### config.mk
export PLATFORM = ihp-sg13g2
export DESIGN_NAME = mont_convert_flat
export DESIGN_NICKNAME = d
export VERILOG_FILES = /design/src/rtl/kyber_pkg.sv /design/src/rtl/mont_convert_if.sv /design/src/rtl/mont_convert_fqmul_pipe.sv /design/src/rtl/mont_convert.sv /design/src/flat_wrapper.sv
export SDC_FILE = /design/constraint.sdc
export NUM_CORES = 1
export LEC_CHECK = 0
export ABC_AREA = 1
export BUFFER_PORTS_ARGS = -buffer_cell sg13g2_buf_4
export CELL_PAD_IN_SITES_DETAIL_PLACEMENT = 0
export CELL_PAD_IN_SITES_GLOBAL_PLACEMENT = 1
export CORE_MARGIN = 35
export CORE_UTILIZATION = 44
export DETAILED_ROUTE_END_ITERATION = 16
export GPL_ROUTABILITY_DRIVEN = 0
export PLACE_DENSITY = 0.76
export SYNTH_ARGS = -nofsm -noshare
export SYNTH_HDL_FRONTEND = slang
export SYNTH_SLANG_ARGS = --single-unit
### constraint.sdc
create_clock -name clk -period 3.2 [get_ports clk]
set_input_delay 0.32 -clock clk [delete_from_list [all_inputs] [get_ports clk]]
set_output_delay 0.32 -clock clk [all_outputs]
set_load 0.02 [all_outputs]
### src/rtl/kyber_pkg.sv
// Shared Kyber arithmetic constants and types used by mont_convert and the other
// modular-arithmetic blocks (butterfly, twiddle multiplier).
package kyber_pkg;

    localparam int COEFF_W = 16;

    typedef logic signed [COEFF_W-1:0]   coeff_t;
    typedef logic signed [2*COEFF_W-1:0] prod_t;

    typedef enum logic {
        MODE_TO_MONT   = 1'b0,
        MODE_FROM_MONT = 1'b1
    } mode_e;

    localparam coeff_t KYBER_Q = 16'sd3329;
    localparam coeff_t QINV    = -16'sd3327;
    localparam coeff_t MONT    = -16'sd1044;
    localparam coeff_t R2      = 16'sd1353;

    function automatic prod_t sext(input coeff_t x);
        return {{COEFF_W{x[COEFF_W-1]}}, x};
    endfunction

endpackage

### src/rtl/mont_convert_if.sv
// Streaming valid/ready bundle for the Montgomery domain converter.
interface mont_convert_if;
    import kyber_pkg::*;

    logic               in_valid;
    logic               in_ready;
    logic               in_mode;
    coeff_t             in_data;
    logic               out_valid;
    logic               out_ready;
    logic [COEFF_W-1:0] out_data;
    logic               busy;

    modport master (
        output in_valid, in_mode, in_data, out_ready,
        input  in_ready, out_valid, out_data, busy
    );

    modport slave (
        input  in_valid, in_mode, in_data, out_ready,
        output in_ready, out_valid, out_data, busy
    );

endinterface

### src/rtl/mont_convert_fqmul_pipe.sv
// Three-stage Montgomery multiplier: out_u = a*b*2^-16 mod q, in (-q, q).
// All stages advance together under en; bubbles shift like valid beats.
module fqmul_pipe
    import kyber_pkg::*;
(
    input  logic   clk,
    input  logic   rst,
    input  logic   en,
    input  logic   in_valid,
    input  coeff_t in_a,
    input  coeff_t in_b,
    output logic   out_valid,
    output coeff_t out_u,
    output logic   busy
);

    logic   v1_q, v1_d, v2_q, v2_d, v3_q, v3_d;
    prod_t  p1_q, p1_d, p2_q, p2_d;
    coeff_t t2_q, t2_d, u3_q, u3_d;
    prod_t  t_prod_s, diff_s;

    // Stage arithmetic and enable-gated next state for S1-S3
    always_comb begin
        t_prod_s = sext(coeff_t'(p1_q[15:0])) * sext(QINV);
        // Low half of diff_s is zero because t was chosen to cancel it
        diff_s   = p2_q - sext(t2_q) * sext(KYBER_Q);
        if (en) begin
            v1_d = in_valid;
            p1_d = sext(in_a) * sext(in_b);
            v2_d = v1_q;
            p2_d = p1_q;
            t2_d = coeff_t'(t_prod_s[15:0]);
            v3_d = v2_q;
            u3_d = coeff_t'(diff_s[31:16]);
        end else begin
            v1_d = v1_q;
            p1_d = p1_q;
            v2_d = v2_q;
            p2_d = p2_q;
            t2_d = t2_q;
            v3_d = v3_q;
            u3_d = u3_q;
        end
    end

    // Pipeline registers with synchronous reset
    always_ff @(posedge clk) begin
        if (rst) begin
            v1_q <= 1'b0;
            v2_q <= 1'b0;
            v3_q <= 1'b0;
            p1_q <= 32'sd0;
            p2_q <= 32'sd0;
            t2_q <= 16'sd0;
            u3_q <= 16'sd0;
        end else begin
            v1_q <= v1_d;
            v2_q <= v2_d;
            v3_q <= v3_d;
            p1_q <= p1_d;
            p2_q <= p2_d;
            t2_q <= t2_d;
            u3_q <= u3_d;
        end
    end

    assign out_valid = v3_q;
    assign out_u     = u3_q;
    assign busy      = v1_q | v2_q | v3_q;

endmodule

### src/rtl/mont_convert.sv
// Streaming normal <-> Montgomery domain converter for Kyber coefficients.
// Output is canonical in [0, q); one global enable stalls every stage.
module mont_convert
    import kyber_pkg::*;
(
    input  logic          clk,
    input  logic          rst,
    mont_convert_if.slave bus
);

    logic               en_s;
    coeff_t             k_s;
    coeff_t             u_s;
    coeff_t             r_s;
    logic               u_valid_s;
    logic               pipe_busy_s;
    logic               out_valid_q, out_valid_d;
    logic [COEFF_W-1:0] out_data_q, out_data_d;

    assign en_s = !out_valid_q || bus.out_ready;

    // Multiplier selection: R^2 lands in a*R, 1 strips one R factor
    always_comb begin
        case (mode_e'(bus.in_mode))
            MODE_TO_MONT:   k_s = R2;
            MODE_FROM_MONT: k_s = 16'sd1;
            default:        k_s = R2;
        endcase
    end

    fqmul_pipe u_fqmul (
        .clk       (clk),
        .rst       (rst),
        .en        (en_s),
        .in_valid  (bus.in_valid),
        .in_a      (bus.in_data),
        .in_b      (k_s),
        .out_valid (u_valid_s),
        .out_u     (u_s),
        .busy      (pipe_busy_s)
    );

    // S4: fold (-q, q) into [0, q) and stage the output register
    always_comb begin
        if (u_s[COEFF_W-1]) begin
            r_s = u_s + KYBER_Q;
        end else begin
            r_s = u_s;
        end
        if (en_s) begin
            out_valid_d = u_valid_s;
            out_data_d  = r_s;
        end else begin
            out_valid_d = out_valid_q;
            out_data_d  = out_data_q;
        end
    end

    // Output stage registers with synchronous reset
    always_ff @(posedge clk) begin
        if (rst) begin
            out_valid_q <= 1'b0;
            out_data_q  <= 16'd0;
        end else begin
            out_valid_q <= out_valid_d;
            out_data_q  <= out_data_d;
        end
    end

    assign bus.in_ready  = en_s;
    assign bus.out_valid = out_valid_q;
    assign bus.out_data  = out_data_q;
    assign bus.busy      = pipe_busy_s | out_valid_q;

endmodule

### src/flat_wrapper.sv
// flat-port wrapper written by rule: the top's interface ports become plain ports
module mont_convert_flat import kyber_pkg::*;
  (clk, rst, bus_in_valid, bus_in_mode, bus_in_data, bus_out_ready, bus_in_ready, bus_out_valid, bus_out_data, bus_busy);
  mont_convert_if bus_i ();
  input  logic clk;
  input  logic rst;
  input wire logic [$bits(bus_i.in_valid)-1:0] bus_in_valid;
  input wire logic [$bits(bus_i.in_mode)-1:0] bus_in_mode;
  input wire logic [$bits(bus_i.in_data)-1:0] bus_in_data;
  input wire logic [$bits(bus_i.out_ready)-1:0] bus_out_ready;
  output wire logic [$bits(bus_i.in_ready)-1:0] bus_in_ready;
  output wire logic [$bits(bus_i.out_valid)-1:0] bus_out_valid;
  output wire logic [$bits(bus_i.out_data)-1:0] bus_out_data;
  output wire logic [$bits(bus_i.busy)-1:0] bus_busy;
  assign bus_i.in_valid = bus_in_valid;
  assign bus_i.in_mode = bus_in_mode;
  assign bus_i.in_data = bus_in_data;
  assign bus_i.out_ready = bus_out_ready;
  assign bus_in_ready = bus_i.in_ready;
  assign bus_out_valid = bus_i.out_valid;
  assign bus_out_data = bus_i.out_data;
  assign bus_busy = bus_i.busy;
  mont_convert u_core (.clk(clk), .rst(rst), .bus(bus_i));
endmodule
### ihp-sg13g2_excerpts/config.mk
# Excerpt of ihp-sg13g2/config.mk
# The design's config.mk overrides what is set with ?=.
export DONT_USE_CELLS += \
sg13g2_lgcp_1 \
sg13g2_sighold \
sg13g2_slgcp_1 \
sg13g2_dfrbp_2
export MIN_ROUTING_LAYER    ?= Metal2
export MAX_ROUTING_LAYER    ?= Metal5
### ihp-sg13g2_excerpts/tech.lef
# Excerpt of ihp-sg13g2/lef/sg13g2_tech.lef
LAYER Metal1
  TYPE ROUTING ;
  DIRECTION HORIZONTAL ;
  PITCH 0.42 ;
  WIDTH 0.16 ;
END Metal1
LAYER Metal2
  TYPE ROUTING ;
  DIRECTION VERTICAL ;
  PITCH 0.48 ;
  WIDTH 0.20 ;
END Metal2
LAYER Metal3
  TYPE ROUTING ;
  DIRECTION HORIZONTAL ;
  PITCH 0.42 ;
  WIDTH 0.20 ;
END Metal3
LAYER Metal4
  TYPE ROUTING ;
  DIRECTION VERTICAL ;
  PITCH 0.48 ;
  WIDTH 0.20 ;
END Metal4
LAYER Metal5
  TYPE ROUTING ;
  DIRECTION HORIZONTAL ;
  PITCH 0.42 ;
  WIDTH 0.20 ;
END Metal5
# Excerpt of ihp-sg13g2/lef/sg13g2_stdcell.lef
SITE CoreSite
  CLASS CORE ;
  SIZE 0.48 BY 3.78 ;
END CoreSite
### ihp-sg13g2_excerpts/setRC.tcl
# Excerpt of ihp-sg13g2/setRC.tcl
# kohm/um and pF/um, for estimates until the routed wires are extracted.
set_layer_rc -layer Metal2 -resistance 2.53519E-03 -capacitance 1.69121E-04
set_layer_rc -layer Metal3 -resistance 1.54329E-03 -capacitance 1.82832E-04
set_layer_rc -layer Metal4 -resistance 6.31424E-04 -capacitance 1.66454E-04
set_layer_rc -layer Metal5 -resistance 6.84051E-04 -capacitance 8.57431E-05
set_wire_rc -signal -resistance 2.07259E-03 -capacitance 1.73072E-04
set_wire_rc -clock -resistance 2.48603E-03 -capacitance 1.44812E-04
### ihp-sg13g2_excerpts/cells.lib
/* Excerpt of the cell library that the flow read, with its values unchanged. Cells: for some kinds
   of gate, the type with the most instances after synthesis of run 1. It also covers part of the
   worst setup path after synthesis of run 1. Delay tables are given for some arcs of that path.
   Where several tables fit an arc's edges, the slowest sets its delay; tables that set no delay on
   this path are left out. The other tables are samples, cut to their first index points. Everything
   else is left out. */
/* ihp-sg13g2/lib/sg13g2_stdcell_typ_1p20V_25C.lib */
library (sg13g2_stdcell_typ_1p20V_25C) {
  delay_model : table_lookup;
  capacitive_load_unit (1,pf);
  leakage_power_unit : "1pW";
  time_unit : "1ns";
  voltage_unit : "1V";
  input_threshold_pct_fall : 50;
  input_threshold_pct_rise : 50;
  nom_temperature : 25;
  nom_voltage : 1.2;
  output_threshold_pct_fall : 50;
  output_threshold_pct_rise : 50;
  slew_lower_threshold_pct_fall : 20;
  slew_lower_threshold_pct_rise : 20;
  slew_upper_threshold_pct_fall : 80;
  slew_upper_threshold_pct_rise : 80;
  operating_conditions (sg13g2_stdcell_typ_1p20V_25C) {
    process : 1;
    temperature : 25;
    voltage : 1.2;
  }
  power_lut_template (POWER_7x7ds1) {
    variable_1 : input_transition_time;
    variable_2 : total_output_net_capacitance;
  }
  lu_table_template (TIMING_DELAY_7x7ds1) {
    variable_1 : input_net_transition;
    variable_2 : total_output_net_capacitance;
  }
  cell (sg13g2_a21oi_1) {
    area : 9.072;
    cell_leakage_power : 114.477;
    pin (Y) {
      direction : "output";
      function : "!((A1*A2)+B1)";
      max_capacitance : 0.3;
    }
    pin (A1) {
      direction : "input";
      capacitance : 0.00301392;
    }
    pin (A2) {
      direction : "input";
      capacitance : 0.00304949;
    }
    pin (B1) {
      direction : "input";
      capacitance : 0.00287829;
    }
  }
  cell (sg13g2_inv_1) {
    area : 5.4432;
    cell_leakage_power : 63.0032;
    pin (Y) {
      direction : "output";
      function : "!(A)";
      max_capacitance : 0.3;
    }
    pin (A) {
      direction : "input";
      capacitance : 0.00286745;
    }
  }
  cell (sg13g2_nand2_1) {
    area : 7.2576;
    cell_leakage_power : 81.2456;
    pin (Y) {
      direction : "output";
      function : "!(A*B)";
      max_capacitance : 0.3;
    }
    pin (A) {
      direction : "input";
      capacitance : 0.00288593;
    }
    pin (B) {
      direction : "input";
      capacitance : 0.00297812;
    }
  }
  cell (sg13g2_nor2_2) {
    area : 10.8864;
    pin (Y) {
      direction : "output";
      function : "!(A+B)";
      max_capacitance : 0.3;
      timing () {
        related_pin : "A";
        timing_sense : negative_unate;
        timing_type : combinational;
        cell_rise (TIMING_DELAY_7x7ds1) {
          index_1 ("0.0186, 0.0966, 0.174, 0.3294, 0.6408, 1.263, 2.5074");
          index_2 ("0.001, 0.0234, 0.039, 0.0648, 0.108, 0.18, 0.3");
          values ( \
            "0.0393946, 0.106203, 0.15156, 0.226241, 0.351065, 0.55913, 0.905332", \
            "0.0627281, 0.136898, 0.183051, 0.258155, 0.383367, 0.591488, 0.938075", \
            "0.0745904, 0.16073, 0.209575, 0.286174, 0.411712, 0.620061, 0.966714", \
            "0.0886413, 0.198483, 0.254663, 0.338018, 0.468399, 0.678387, 1.02547", \
            "0.103554, 0.253653, 0.325128, 0.424193, 0.570256, 0.792368, 1.14477", \
            "0.12346, 0.326083, 0.422011, 0.551189, 0.728166, 0.984079, 1.36435", \
            "0.151259, 0.4223, 0.551574, 0.725507, 0.961217, 1.27751, 1.72753" \
          );
        }
      }
    }
    pin (A) {
      direction : "input";
      capacitance : 0.00580332;
    }
    pin (B) {
      direction : "input";
      capacitance : 0.00560432;
    }
  }
  cell (sg13g2_o21ai_1) {
    area : 9.072;
    cell_leakage_power : 126.64;
    pin (Y) {
      direction : "output";
      function : "!((A1+A2)*B1)";
      max_capacitance : 0.3;
      timing () {
        related_pin : "B1";
        timing_sense : negative_unate;
        timing_type : combinational;
        when : "(!A1 * A2)";
        cell_rise (TIMING_DELAY_7x7ds1) {
          index_1 ("0.0186, 0.0966, 0.174, 0.3294, 0.6408, 1.263, 2.5074");
          index_2 ("0.001, 0.0234, 0.039, 0.0648, 0.108, 0.18, 0.3");
          values ( \
            "0.0262113, 0.103863, 0.156151, 0.242507, 0.386914, 0.627693, 1.0289", \
            "0.049992, 0.147256, 0.200681, 0.287231, 0.43188, 0.672791, 1.0747", \
            "0.0625123, 0.18345, 0.241251, 0.329751, 0.474512, 0.715363, 1.11694", \
            "0.0802571, 0.241576, 0.311932, 0.411152, 0.56194, 0.803997, 1.20556", \
            "0.103777, 0.328262, 0.421662, 0.547293, 0.722422, 0.979961, 1.38616", \
            "0.13537, 0.446501, 0.576663, 0.744918, 0.972709, 1.28196, 1.72688", \
            "0.176977, 0.604649, 0.788552, 1.02673, 1.33513, 1.7471, 2.29607" \
          );
        }
      }
    }
    pin (A1) {
      direction : "input";
      capacitance : 0.00337155;
    }
    pin (A2) {
      direction : "input";
      capacitance : 0.0033406;
    }
    pin (B1) {
      direction : "input";
      capacitance : 0.00320963;
    }
  }
  cell (sg13g2_xnor2_1) {
    area : 14.5152;
    cell_leakage_power : 194.767;
    pin (Y) {
      direction : "output";
      function : "!(A^B)";
      max_capacitance : 0.3;
      internal_power () {
        related_pin : "B";
        rise_power (POWER_7x7ds1) {
          index_1 ("0.0186, 0.0966");
          index_2 ("0.001, 0.0234, 0.039");
          values ( \
            "0.00795466, 0.0079216, 0.00774113", \
            "0.00761747, 0.00777512, 0.00773681" \
          );
        }
      }
    }
    pin (A) {
      direction : "input";
      capacitance : 0.00562179;
    }
    pin (B) {
      direction : "input";
      capacitance : 0.00508831;
    }
  }
}
# Cells and area after synthesis of run 1, for the excerpt's cell types
# synth_cell_usage
cell_type	n	total_area_um2
nand2_1	269	1952.3
inv_1	195	1061.4
xnor2_1	192	2786.9
a21oi_1	171	1551.3
o21ai_1	169	1533.2
nor2_2	18	196.0
types not in the excerpt (27)	709	11167.4
all cells	1723	20248.4

# Worst setup path after synthesis of run 1, arc by arc
# Ideal clock, no wire load.
# synth_launch
path_kind	in2reg
port_arrival_ns	0.3200
# synth_path_arcs
cell_type	pins	edges	in_slew_ns	load_pF	cell_delay_ns
buf_16	A -> X	fall -> fall	0.0000	0.0522	0.0634
buf_16	A -> X	fall -> fall	0.0251	0.0417	0.0734
nor2_2	A -> Y	fall -> rise	0.0240	0.0221	0.1044
nand2_1	A -> Y	rise -> fall	0.1102	0.0059	0.0809
o21ai_1	B1 -> Y	fall -> rise	0.0614	0.0081	0.0673
xnor2_1	B -> Y	rise -> rise	0.1176	0.0081	0.1280
xor2_1	B -> X	rise -> rise	0.1099	0.0084	0.1528
xor2_1	B -> X	rise -> rise	0.1013	0.0086	0.1520
xnor2_1	B -> Y	rise -> rise	0.1016	0.0074	0.1212
xnor2_1	B -> Y	rise -> rise	0.1015	0.0081	0.1235
xor2_1	B -> X	rise -> rise	0.1072	0.0113	0.1691
xor2_1	B -> X	rise -> fall	0.1246	0.0116	0.1292
nor2_1	A -> Y	fall -> rise	0.1011	0.0089	0.1152
nand3_1	C -> Y	rise -> fall	0.1047	0.0029	0.0965
nand2_1	B -> Y	fall -> rise	0.0576	0.0060	0.0554
nand2_2	B -> Y	rise -> fall	0.0448	0.0059	0.0526
a21oi_2	A1 -> Y	fall -> rise	0.0354	0.0058	0.0625
nor2b_2	A -> Y	rise -> fall	0.0618	0.0032	0.0340
o21ai_1	A2 -> Y	fall -> rise	0.0240	0.0109	0.1306
nand2b_2	B -> Y	rise -> fall	0.1439	0.0028	0.0612
nand3_1	A -> Y	fall -> rise	0.0433	0.0059	0.0484
nand3_1	A -> Y	rise -> fall	0.0524	0.0054	0.0830
and2_1	A -> X	fall -> fall	0.0761	0.0059	0.0935
a21oi_2	A1 -> Y	fall -> rise	0.0312	0.0014	0.0479
# synth_path_end
t_arrival_ns	2.5659
required_time_ns	3.0778
setup_slack_ns	0.5118

==> flow_summary_export.csv, run 1 <==
group,metric,value,unit
outcome,run_status,"complete, but fails checks",
setup_path,reg2reg_end,"u_core.u_fqmul.out_u[15]",
cts,clock_tree_from_tritoncts,"built",
cts,numCtsBuffers,17,
global_route,grt_max_degree,17,
cts,worst_skew_pair.late_latency,0.30,ns
sta,min_period_over_period,89.29,%
yosys,post-synth-top-area-fraction,23.71,%
floorplanning,io_pins,40,
sta,slew_violations,0,
sta,setup_tns,0,ns
worst_hold_path,holdCritPathClass,"in2reg",
yosys,yosys_warnings,1,
floorplanning,start_util,44.68,%
yosys,synth_flop_cell,"sg13g2_dfrbpq_1",
setup_path,type_of_element_launching_the_critical_path,"flip-flop",
detailed_routing,vias_per_cell,5.357,
global_route,grt.overflow.total,0,
yosys,synthesized_netlist_cell_count,1723,
yosys,netlist_area,0.02025,mm2
yosys,cell_with_the_most_instances_after_synthesis,"sg13g2_nand2_1",
finish,final_layout_size_suffix_gt1_share,7.705,%
setup_path,cp_data_arrival_time,3.03,ns
setup_path,worst_setup_path_endpoint,"u_core.u_fqmul.out_u[15]",
cts,clock_tree.htree_level_count,4,
detailed_routing,routed_wl,34210,um
finish,area.growth.synth_to_final,7.724,%
placed_design,detailed_placement_hpwl,29140,um
floorplanning,fp.dieH,284.5,um
setup_path,worstSetupPathType,"reg2reg",
setup_path,worst-r2r-setup-slack,0.34,ns
finish,utilization,48.13,%
detailed_routing,via_count,10080,
cts,clock_slew_seen_by_the_registers_of_the_worst_setup_and_hold_paths,0.03,ns
sta,setup_viol,0,
setup_path,r2r-start,"u_core.u_fqmul.t2_q[10]",
setup_path,critPathMaxStageDelay,0.29,ns
floorplanning,core.rowCount,56,
sta,hold_viol_final,0,
global_route,grt_pass1_vias,10110,
yosys,synth.top_cells.by_count,"269 x sg13g2_nand2_1, 195 x sg13g2_inv_1, 192 x sg13g2_xnor2_1",
yosys,ys_seq_area_share,23.71,%
finish,nNetsFinal,1891,
setup_path,critPathCaptureType,"flip-flop",
cts,cts.sink_count,98,
setup_path,critical_path_required,3.37,ns
detailed_routing,drt_iter0_markers,422,
cts,cts_max_path_buffers,2,
global_route,grt.total_usage,5.630,%
floorplanning,core_region_area,0.04532,mm2
floorplanning,fp.dieW,284.5,um
yosys,synth_cell_type_count,33,
detailed_routing,wl_per_cell,18.18,um
yosys,synth_top_cells_by_area,"sg13g2_dfrbpq_1 24%, sg13g2_xnor2_1 14%, sg13g2_nand2_1 9.6%, sg13g2_a21oi_1 7.7%, sg13g2_o21ai_1 7.6%",
floorplanning,dieArea,0.08095,mm2
sta,clock-skew-final,0.01084,ns
sta,clock_period_minus_worst_slack,2.857,ns
setup_path,worst-path-max-fanout,7,
detailed_routing,drt_pre_antenna_iters,5,
global_route,grt_pass1_wl,56720,um
setup_path,critPathLaunch,"u_core.u_fqmul.t2_q[10]",
yosys,yosysTopAreaCell,"sg13g2_dfrbpq_1",
outcome,violations_in_the_final_reports,"fanout limit",
setup_path,cpMaxStageDelayCell,"sg13g2_dfrbpq_1",
setup_path,ff2ff_path_depth,27,
sta,max_slew_margin,89.13,%
global_route,initial_antenna_violation_count,0,
detailed_routing,remaining_drc_errors,0,
sta,worst-slew-pin-transition,0.2725,ns
yosys,synth_seq_cells,98,
job,max-cap-violations,0,
cts,clock_root_buffer,"sg13g2_buf_8",
setup_path,critPathMostFrequentCell,"sg13g2_nand2_2",
detailed_routing,drtAntennaViolNets,0,
sta,fanout_violations,1,
yosys,syn_area_per_cell,11.75,um2
floorplanning,n_tap_cell,0,
finish,antenna_cells,0,
sta,max_freq,350.0,MHz
placed_design,portBuffers,39,
-- cell families (layout without fill, tap and decap cells) --
| logic type | after synthesis | after routing | synth area share (%) |
|---|---|---|---|
| buffers and inverters | 296 | 358 | 11.34 |
| AO/OA/AOI/OAI | 371 | 371 | 17.19 |
| other | 1 | 98 | 0.03584 |
| flip-flops | 98 | 98 | 23.71 |
| AND/OR/NAND/NOR | 668 | 668 | 27.02 |
| XOR/XNOR | 289 | 289 | 20.72 |
-- registers in the layout, summed over array words and instances (netlist names) --
name and cells:
u_core.u_fqmul.v2_q 1, u_core.u_fqmul.v1_q 1, u_core.u_fqmul.p2_q 27, u_core.bus.out_data 16, u_core.u_fqmul.out_valid 1, u_core.u_fqmul.t2_q 8, u_core.u_fqmul.p1_q 27, u_core.bus.out_valid 1
u_core.u_fqmul.out_u 16
-- placed cells by master, fill, tap and decap left out, types with 3 or more instances in the layout --
cell type / count
sg13g2_nand4_1: 4
sg13g2_buf_2: 3
sg13g2_buf_1: 72
sg13g2_inv_2: 18
sg13g2_a22oi_1: 7
sg13g2_xnor2_1: 192
sg13g2_buf_4: 40
sg13g2_nor2_1: 130
sg13g2_a21oi_1: 171
sg13g2_nor2_2: 18
sg13g2_nand2_1: 269
sg13g2_a21oi_2: 6
sg13g2_nand2_2: 30
sg13g2_dfrbpq_1: 91
sg13g2_dfrbpq_2: 7
sg13g2_inv_1: 208
sg13g2_o21ai_1: 169
sg13g2_nor4_1: 3
sg13g2_nor2b_1: 37
sg13g2_a21o_1: 16
sg13g2_xor2_1: 97
sg13g2_tiehi: 98
sg13g2_nand2b_1: 70
sg13g2_nand3_1: 75
sg13g2_or2_1: 5
sg13g2_buf_16: 16
sg13g2_and2_1: 17
sg13g2_nand2b_2: 4
-- how the worst min path moves through the flow --
stage                                   from                       end  slack, ns  cells past startpoint
detailed placement  u_core.u_fqmul.out_u[11]   u_core.bus.out_data[11]       0.30                      2
global route                             rst  u_core.u_fqmul.out_u[14]       0.13                      2
finish                                   rst  u_core.u_fqmul.out_u[12]       0.17                      2
global placement    u_core.u_fqmul.out_u[11]   u_core.bus.out_data[11]       0.29                      2
CTS                                      rst  u_core.u_fqmul.out_u[12]       0.13                      2
floorplan             u_core.u_fqmul.p2_q[8]    u_core.u_fqmul.p2_q[8]       0.28                      2
-- stage by stage --
stage | area, um2 | setup WS [ns] | cells | hold slack, ns
6_report | 21810 | 0.3428 | 1882 | 0.1655
5_1_grt | 21810 | -0.03177 | 1882 | 0.1325
4_1_cts | 21690 | 0.2560 | 1868 | 0.1275
3_5_place_dp | 20860 | 0.07365 | 1837 | 0.3029
3_3_place_gp | 20860 | 0.1215 | 1837 | 0.2926
2_1_floorplan | 20950 | 0.5118 | 1820 | 0.2763
-- what timing repair did --
action | CTS | global route
resized for setup | 0 | 8
hold endpoints to repair | 0 | 0
hold buffers | 0 | 0
endpoints found under the setup margin | 0 | 5
setup buffers | 0 | 14
-- final cells by class --
cell class	count	area, um2
timing repair buffer	115	1130
fill	2883	23500
multi-input combinational	1328	13150
inverter	212	1187
clock inverter	14	76.20
tie	98	711.2
clock buffer	17	749.3
sequential	98	4814
-- layer usage --
layer   global-route usage (%)  wire (um)
Metal2                   14.34      19600
Metal3                   8.626      13900
Metal5                       0          0
Metal4                  0.1362        710
-- worst max-delay path, delay by kind of cell, from the launching register on --
family          cells  cell delay (ns)
compound gates      3             0.29
xor+xnor            5             0.73
flops               1             0.29
simple gates       19             1.40
Power of run 1 is left out: the tool's default activity adds up to more than one toggle a clock period on the data nets, which glitch-free logic cannot reach.
==> inputs of run 2 (changes only) <==
- ABC_AREA: 1 -> not set
- BUFFER_PORTS_ARGS: -buffer_cell sg13g2_buf_4 -> not set
- DONT_BUFFER_PORTS: not set -> 1
- PLACE_DENSITY: 0.76 -> 0.74
==> run 2 against run 1 <==
The run still ends with fanout limit unresolved. Die area increased by 26%. Setup slack got worse by 0.20 ns. Global-route usage increased by 1.5 points. Final cell count increased by 32%. Sequential cell count unchanged. Critical endpoint is now u_core.u_fqmul.out_u[11].
==> flow_summary_export.csv, run 2 <==
group,metric,value,unit
global_route,grt_max_degree,95,
power,intPower,5.684,mW
sta,worst-slew-pin-transition,0.3199,ns
yosys,syn_area_per_cell,11.50,um2
power,netSwitchingFraction,42.16,%
sta,unrepaired_setup_endpoints_after_global_routing,"true",
setup_path,critPathMostFrequentCell,"sg13g2_buf_1",
finish,reg.largest.list,"u_core.u_fqmul.p1_q: 27 flops, u_core.u_fqmul.p2_q: 27 flops",
power,vdd_ir_drop_max,0.02031,V
power,p_clk_share,11.9,%
yosys,yosysTopAreaCell,"sg13g2_dfrbpq_1",
global_route,grt.overflow.total,0,
setup_path,worstSetupPathType,"reg2reg",
detailed_routing,routed_wl,57370,um
placed_design,portBuffers,0,
detailed_routing,via_count,15640,
sta,max_slew_margin,87.24,%
sta,hold_viol_final,0,
outcome,run_status,"complete, but fails checks",
global_route,grt_pass1_vias,15080,
setup_path,critPathMaxStageDelay,0.21,ns
yosys,synth_seq_cells,98,
cts,clock_slew_seen_by_the_registers_of_the_worst_setup_and_hold_paths,0.03,ns
cts,ctsHoldBuffers,0,
sta,max_freq,327.1,MHz
placed_design,placedInstanceArea,0.02693,mm2
global_route,grt_pass1_wl,92220,um
yosys,yosys_warnings,1,
sta,clock-skew-final,0.006953,ns
sta,slew_violations,0,
sta,setup_viol,0,
yosys,ys_seq_area_share,17.59,%
global_route,grt.total_usage,7.177,%
power,leakagePower,2131,nW
floorplanning,start_util,44.69,%
cts,cts.sink_count,98,
setup_path,cpMaxStageDelayCell,"sg13g2_dfrbpq_2",
yosys,cell_with_the_most_instances_after_synthesis,"sg13g2_nand2_1",
placed_design,detailed_placement_hpwl,45310,um
cts,numCtsBuffers,17,
sta,setup_tns,0,ns
yosys,synthesized_netlist_cell_count,2374,
yosys,synth_cell_type_count,39,
setup_path,path_cells,"buf_1 -> nor2b_2 -> xnor2_1 -> nand3_1 -> buf_4 -> buf_1 -> buf_1 -> a21oi_1 -> nor4_2 -> xor2_1 -> xnor2_1 -> a221oi_1 -> buf_2 -> a221oi_1 -> o21ai_1 -> nand4_1 -> buf_2 -> a21o_1 -> o21ai_1 -> buf_2 -> buf_1 -> nand3_1 -> a21o_1",
floorplanning,core.rowCount,65,
finish,layoutNonFillerInstCount,2479,
cts,clock_tree_from_tritoncts,"built",
yosys,netlist_area,0.02730,mm2
finish,mostFrequentLayoutCell,"sg13g2_nand2_1",
power,power.combinational.fraction,63.8,%
job,max-cap-violations,0,
floorplanning,dieArea,0.1018,mm2
setup_path,critical_path_required,3.38,ns
worst_hold_path,holdCritPathClass,"in2reg",
detailed_routing,drt_iter0_markers,815,
floorplanning,n_tap_cell,0,
cts,clock_tree.htree_level_count,4,
setup_path,worst-path-max-fanout,6,
finish,final_layout_size_suffix_gt1_share,5.365,%
floorplanning,io_pins,40,
sta,min_period_over_period,95.55,%
power,p_sw,4.145,mW
sta,fanout_violations,1,
finish,final.fill_count,3908,
floorplanning,fp.dieW,319.1,um
setup_path,critical_path.n_buffers_inverters,8,
setup_path,cp_data_arrival_time,3.24,ns
setup_path,worst_path_dominant_cell_family,"compound AO/OA/AOI/OAI gates",
detailed_routing,remaining_drc_errors,0,
yosys,synth.top_cells.by_count,"291 x sg13g2_nand2_1, 240 x sg13g2_nor2_1, 230 x sg13g2_a21oi_1",
detailed_routing,wl_per_cell,23.14,um
detailed_routing,drt_pre_antenna_iters,5,
power,sequentialPowerShare,24.3,%
setup_path,critPathCaptureType,"flip-flop",
placed_design,post-place-ws,-0.04299,ns
finish,area.growth.synth_to_final,4.287,%
yosys,post-synth-top-area-fraction,17.59,%
floorplanning,core_region_area,0.06109,mm2
global_route,initial_antenna_violation_count,0,
cts,clock_root_buffer,"sg13g2_buf_8",
placed_design,placed_cells,2396,
setup_path,type_of_element_launching_the_critical_path,"flip-flop",
yosys,synth_top_cells_by_area,"sg13g2_dfrbpq_1 18%, sg13g2_xnor2_1 10%, sg13g2_nand2_1 7.7%, sg13g2_a21oi_1 7.6%, sg13g2_nor2_1 6.4%",
finish,antenna_cells,0,
detailed_routing,drtAntennaViolNets,0,
finish,nNetsFinal,2488,
cts,cts_max_path_buffers,2,
sta,clock_period_minus_worst_slack,3.057,ns
power,power_density,345.3,mW/mm2
finish,mostFrequentLayoutCells,"291 x sg13g2_nand2_1, 239 x sg13g2_nor2_1, 220 x sg13g2_a21oi_1, 203 x sg13g2_buf_1, 195 x sg13g2_xnor2_1",
floorplanning,fp.dieH,319.1,um
finish,design_area,0.02847,mm2
sta,final_critical_path_setup_slack,0.1426,ns
cts,worst_skew_pair.late_latency,0.30,ns
yosys,synth_flop_cell,"sg13g2_dfrbpq_1",
detailed_routing,vias_per_cell,6.311,
finish,utilization,46.60,%
outcome,violations_in_the_final_reports,"fanout limit",
==> run 2: cell types whose count changed after synthesis, sizes merged, moves of 24 or more <==
cell	delta
a22oi	+25
and3	+29
a21oi	+56
nor2b	+44
inv	-134
or2	+26
buf	+194
mux2	+38
nor4	+24
nor2	+93
a21o	+44
nor3	+103
a221oi	+42
==> run 2: final timing paths <==
kind,cells after the start,end,slack [ns],from
worst max-delay path,23,u_core.u_fqmul.out_u[11],0.14,u_core.u_fqmul.p2_q[3]
worst min-delay path,1,u_core.u_fqmul.p1_q[24],0.08,rst
worst max register to register,23,u_core.u_fqmul.out_u[11],0.14,u_core.u_fqmul.p2_q[3]
worst min register to register,2,u_core.u_fqmul.p1_q[30],0.29,u_core.u_fqmul.p1_q[30]
==> run 2: per-layer routing <==
metal,track usage [%],wire (um),up-vias
Metal1,-,-,8121
Metal2,18.42,30820,7126
Metal3,10.96,24380,395
Metal4,0.04928,2153,2
Metal5,0,12,-
==> run 2: repair_timing <==
action / CTS / global route
pin swaps: 4 / 54
setup buffers: 5 / 47
resized for setup: 4 / 78
cloned: 0 / 0
setup endpoints to repair: 5 / 14
==> run 2: stage by stage <==
stage          power (mW)  hold WS [ns]
6_report            9.832       0.08367
5_1_grt             10.67       0.07793
4_1_cts             9.545       0.08878
3_5_place_dp        8.298        0.2864
3_3_place_gp        8.198        0.2820
2_1_floorplan       7.380        0.2625
==> run 2: cell type report <==
class,count,area (um2),share of cell area (%)
multi-input combinational,1919,19580,68.78
timing repair buffer,255,2099,7.374
sequential,98,4815,16.91
inverter,78,435.5,1.530
clock buffer,17,749.3,2.632
clock inverter,14,76.20,0.2677
tie,98,711.2,2.498
==> run 2: cell families after synthesis <==
logic type | after synthesis | share of synthesized area [%]
simple gates | 1067 | 34.04
compound gates | 539 | 19.86
buf+inv | 356 | 11.26
xor+xnor | 274 | 14.57
flops | 98 | 17.59
mux | 39 | 2.665
other cells | 1 | 0.02659
==> run 2: power by group through the flow <==
stage / logic, mW / registers, mW / clock network (mW)
floorplan: 5.16 / 2.22 / 0
global placement: 5.80 / 2.40 / 0
detailed placement: 5.89 / 2.41 / 0
CTS: 5.95 / 2.39 / 1.20
global route: 7.00 / 2.43 / 1.24
finish: 6.28 / 2.39 / 1.17
No activity file was read; power rests on OpenSTA's default activity.
==> inputs of run 3 (changes only) <==
- ABC_AREA: not set -> 1
- HOLD_SLACK_MARGIN: not set -> 0.05
- SETUP_SLACK_MARGIN: not set -> 0.5
==> run 3 against run 2 <==
The flow still finishes with violations (fanout limit). Die area decreased by 20%. Global-route usage decreased by 1.4 points. Wire length decreased by 36%. Via count decreased by 32%. Largest cell class unchanged. Highest routed layer is now Metal4.
==> flow_summary_export.csv, run 3 (synthesized netlist as in run 1, its figures left out) <==
group,metric,value,unit
global_route,grt_pass1_vias,10140,
cts,cts.sink_count,98,
setup_path,worst-r2r-setup-slack,0.44,ns
sta,unrepaired_setup_endpoints_after_global_routing,"true",
job,max-cap-violations,0,
setup_path,cp_data_arrival_time,2.94,ns
sta,hold_viol_final,0,
finish,reg.largest.list,"u_core.u_fqmul.p1_q: 27 flops, u_core.u_fqmul.p2_q: 27 flops",
cts,cts_max_path_buffers,2,
sta,setup_viol,0,
finish,mostFrequentLayoutCell,"sg13g2_nand2_1",
setup_path,critPathMostFrequentCell,"sg13g2_buf_1",
sta,fanout_violations,1,
finish,mostFrequentLayoutCells,"230 x sg13g2_nand2_1, 195 x sg13g2_buf_1, 193 x sg13g2_inv_1, 192 x sg13g2_xnor2_1, 169 x sg13g2_o21ai_1",
cts,numCtsBuffers,17,
setup_path,ff2ff_path_depth,35,
setup_path,type_of_element_launching_the_critical_path,"flip-flop",
finish,final_layout_size_suffix_gt1_share,10.66,%
outcome,run_status,"complete, but fails checks",
setup_path,reg2reg_end,"u_core.u_fqmul.out_u[2]",
setup_path,cpMaxStageDelayCell,"sg13g2_dfrbpq_2",
placed_design,portBuffers,0,
sta,worst-slew-pin-transition,0.2901,ns
placed_design,detailed_placement_hpwl,29320,um
global_route,grt.total_usage,5.761,%
cts,clock_tree_from_tritoncts,"built",
setup_path,worst-path-max-fanout,6,
detailed_routing,vias_per_cell,5.353,
setup_path,critical_path_cell_count,35,
worst_hold_path,holdCritPathClass,"in2reg",
setup_path,worstSetupPathType,"reg2reg",
floorplanning,core_region_area,0.04532,mm2
global_route,initial_antenna_violation_count,0,
setup_path,r2r-start,"u_core.u_fqmul.t2_q[9]",
setup_path,worst_setup_path_endpoint,"u_core.u_fqmul.out_u[2]",
floorplanning,n_tap_cell,0,
detailed_routing,routed_wl,36530,um
global_route,grt_max_degree,18,
setup_path,critPathMaxStageDelay,0.23,ns
floorplanning,dieArea,0.08095,mm2
sta,clock_period_minus_worst_slack,2.755,ns
sta,setup_tns,0,ns
detailed_routing,via_count,10600,
sta,slew_violations,0,
worst_hold_path,min_path_cells,1,
cts,clock_slew_seen_by_the_registers_of_the_worst_setup_and_hold_paths,0.03,ns
floorplanning,core.rowCount,56,
floorplanning,fp.dieW,284.5,um
setup_path,critical_path_required,3.39,ns
cts,clock_root_buffer,"sg13g2_buf_8",
finish,area.growth.synth_to_final,12.14,%
detailed_routing,drt_pre_antenna_iters,4,
setup_path,critical_path.n_buffers_inverters,15,
detailed_routing,remaining_drc_errors,0,
detailed_routing,wl_metal4,1432,um
global_route,grt.overflow.total,0,
detailed_routing,routed-wl-metal3,14580,um
sta,max_slew_margin,88.43,%
detailed_routing,wl_per_cell,18.45,um
sta,clock-skew-final,0.01848,ns
setup_path,critPathCaptureType,"flip-flop",
detailed_routing,route.layer.metal2.wl,20520,um
cts,clock_tree.htree_level_count,4,
finish,antenna_cells,0,
floorplanning,start_util,44.68,%
floorplanning,io_pins,40,
placed_design,post-place-ws,0.1736,ns
sta,max_freq,363.0,MHz
sta,min_period_over_period,86.10,%
setup_path,critPathLaunch,"u_core.u_fqmul.t2_q[9]",
outcome,violations_in_the_final_reports,"fanout limit",
detailed_routing,drt_iter0_markers,410,
detailed_routing,drtAntennaViolNets,0,
setup_path,worst_path_dominant_cell_family,"simple AND/OR/NAND/NOR gates",
sta,final_critical_path_setup_slack,0.4450,ns
cts,worst_skew_pair.late_latency,0.31,ns
floorplanning,fp.dieH,284.5,um
finish,nNetsFinal,1989,
global_route,grt_pass1_wl,57710,um
run 3: changes by cell type in the layout (fill, tap and decap cells not counted), moves of 33 or more:
cell | previous run | this run
sg13g2_nor2_2 | 2 | 35
sg13g2_nand2_2 | 3 | 69
sg13g2_mux2_1 | 37 | 0
sg13g2_a21o_1 | 60 | 15
sg13g2_nor2b_1 | 70 | 37
sg13g2_a221oi_1 | 44 | 2
sg13g2_nor2_1 | 239 | 113
sg13g2_a21oi_1 | 220 | 159
sg13g2_nand2_1 | 291 | 230
sg13g2_inv_1 | 86 | 193
sg13g2_nor3_1 | 96 | 2
run 3: metal layers:
metal | GRT usage (%) | up-vias | share of wire, %
Metal1 | - | 5899 | -
Metal2 | 14.48 | 4516 | 56
Metal3 | 8.869 | 184 | 40
Metal4 | 0.2776 | 0 | 3.9
Metal5 | 0 | - | 0
run 3: repair_timing:
action / CTS / global route
resized for setup: 19 / 97
hold buffers: 1 / 0
setup buffers: 36 / 122
setup endpoints to repair: 6 / 19
hold endpoints to repair: 5 / 0
pin swaps: 16 / 136
run 3: layout make-up:
type / count / area (um2)
fillers: 2829 / 22610
multi-input cells: 1328 / 13430
flip-flops and latches: 98 / 4823
repair buffers: 213 / 1680
inverters: 212 / 1236
clock buffers: 17 / 749.3
tie cells: 98 / 711.2
clock inverters: 14 / 76.20
run 3: worst min-delay path by stage:
stage                           start                     end
2_1_floorplan  u_core.u_fqmul.p2_q[8]  u_core.u_fqmul.p2_q[8]
3_3_place_gp      u_core.u_fqmul.v2_q     u_core.u_fqmul.v2_q
3_5_place_dp      u_core.u_fqmul.v2_q     u_core.u_fqmul.v2_q
4_1_cts                           rst  u_core.u_fqmul.p1_q[3]
5_1_grt                           rst  u_core.u_fqmul.p1_q[3]
6_report                          rst  u_core.u_fqmul.p1_q[3]
run 3: stage by stage:
step / area, um2 / std cells / utilization, % / hold slack (ns)
after global placement: 20230 / 1790 / 44.65 / 0.2904
final: 22710 / 1980 / 50.11 / 0.08220
after global routing: 22710 / 1980 / 50.11 / 0.08784
after detailed placement: 20230 / 1790 / 44.65 / 0.2954
after floorplan: 20950 / 1820 / - / 0.2763
after CTS: 21390 / 1858 / 47.21 / 0.08557
run 3: worst reg2reg max path: cells and delay by family, from the launching register on:
kind / cells / stage delay, ns
buf+inv: 15 / 0.98
flops: 1 / 0.23
simple gates: 18 / 1.24
xor+xnor: 1 / 0.11
compound gates: 1 / 0.07
Power of run 3 is left out for the same reason.
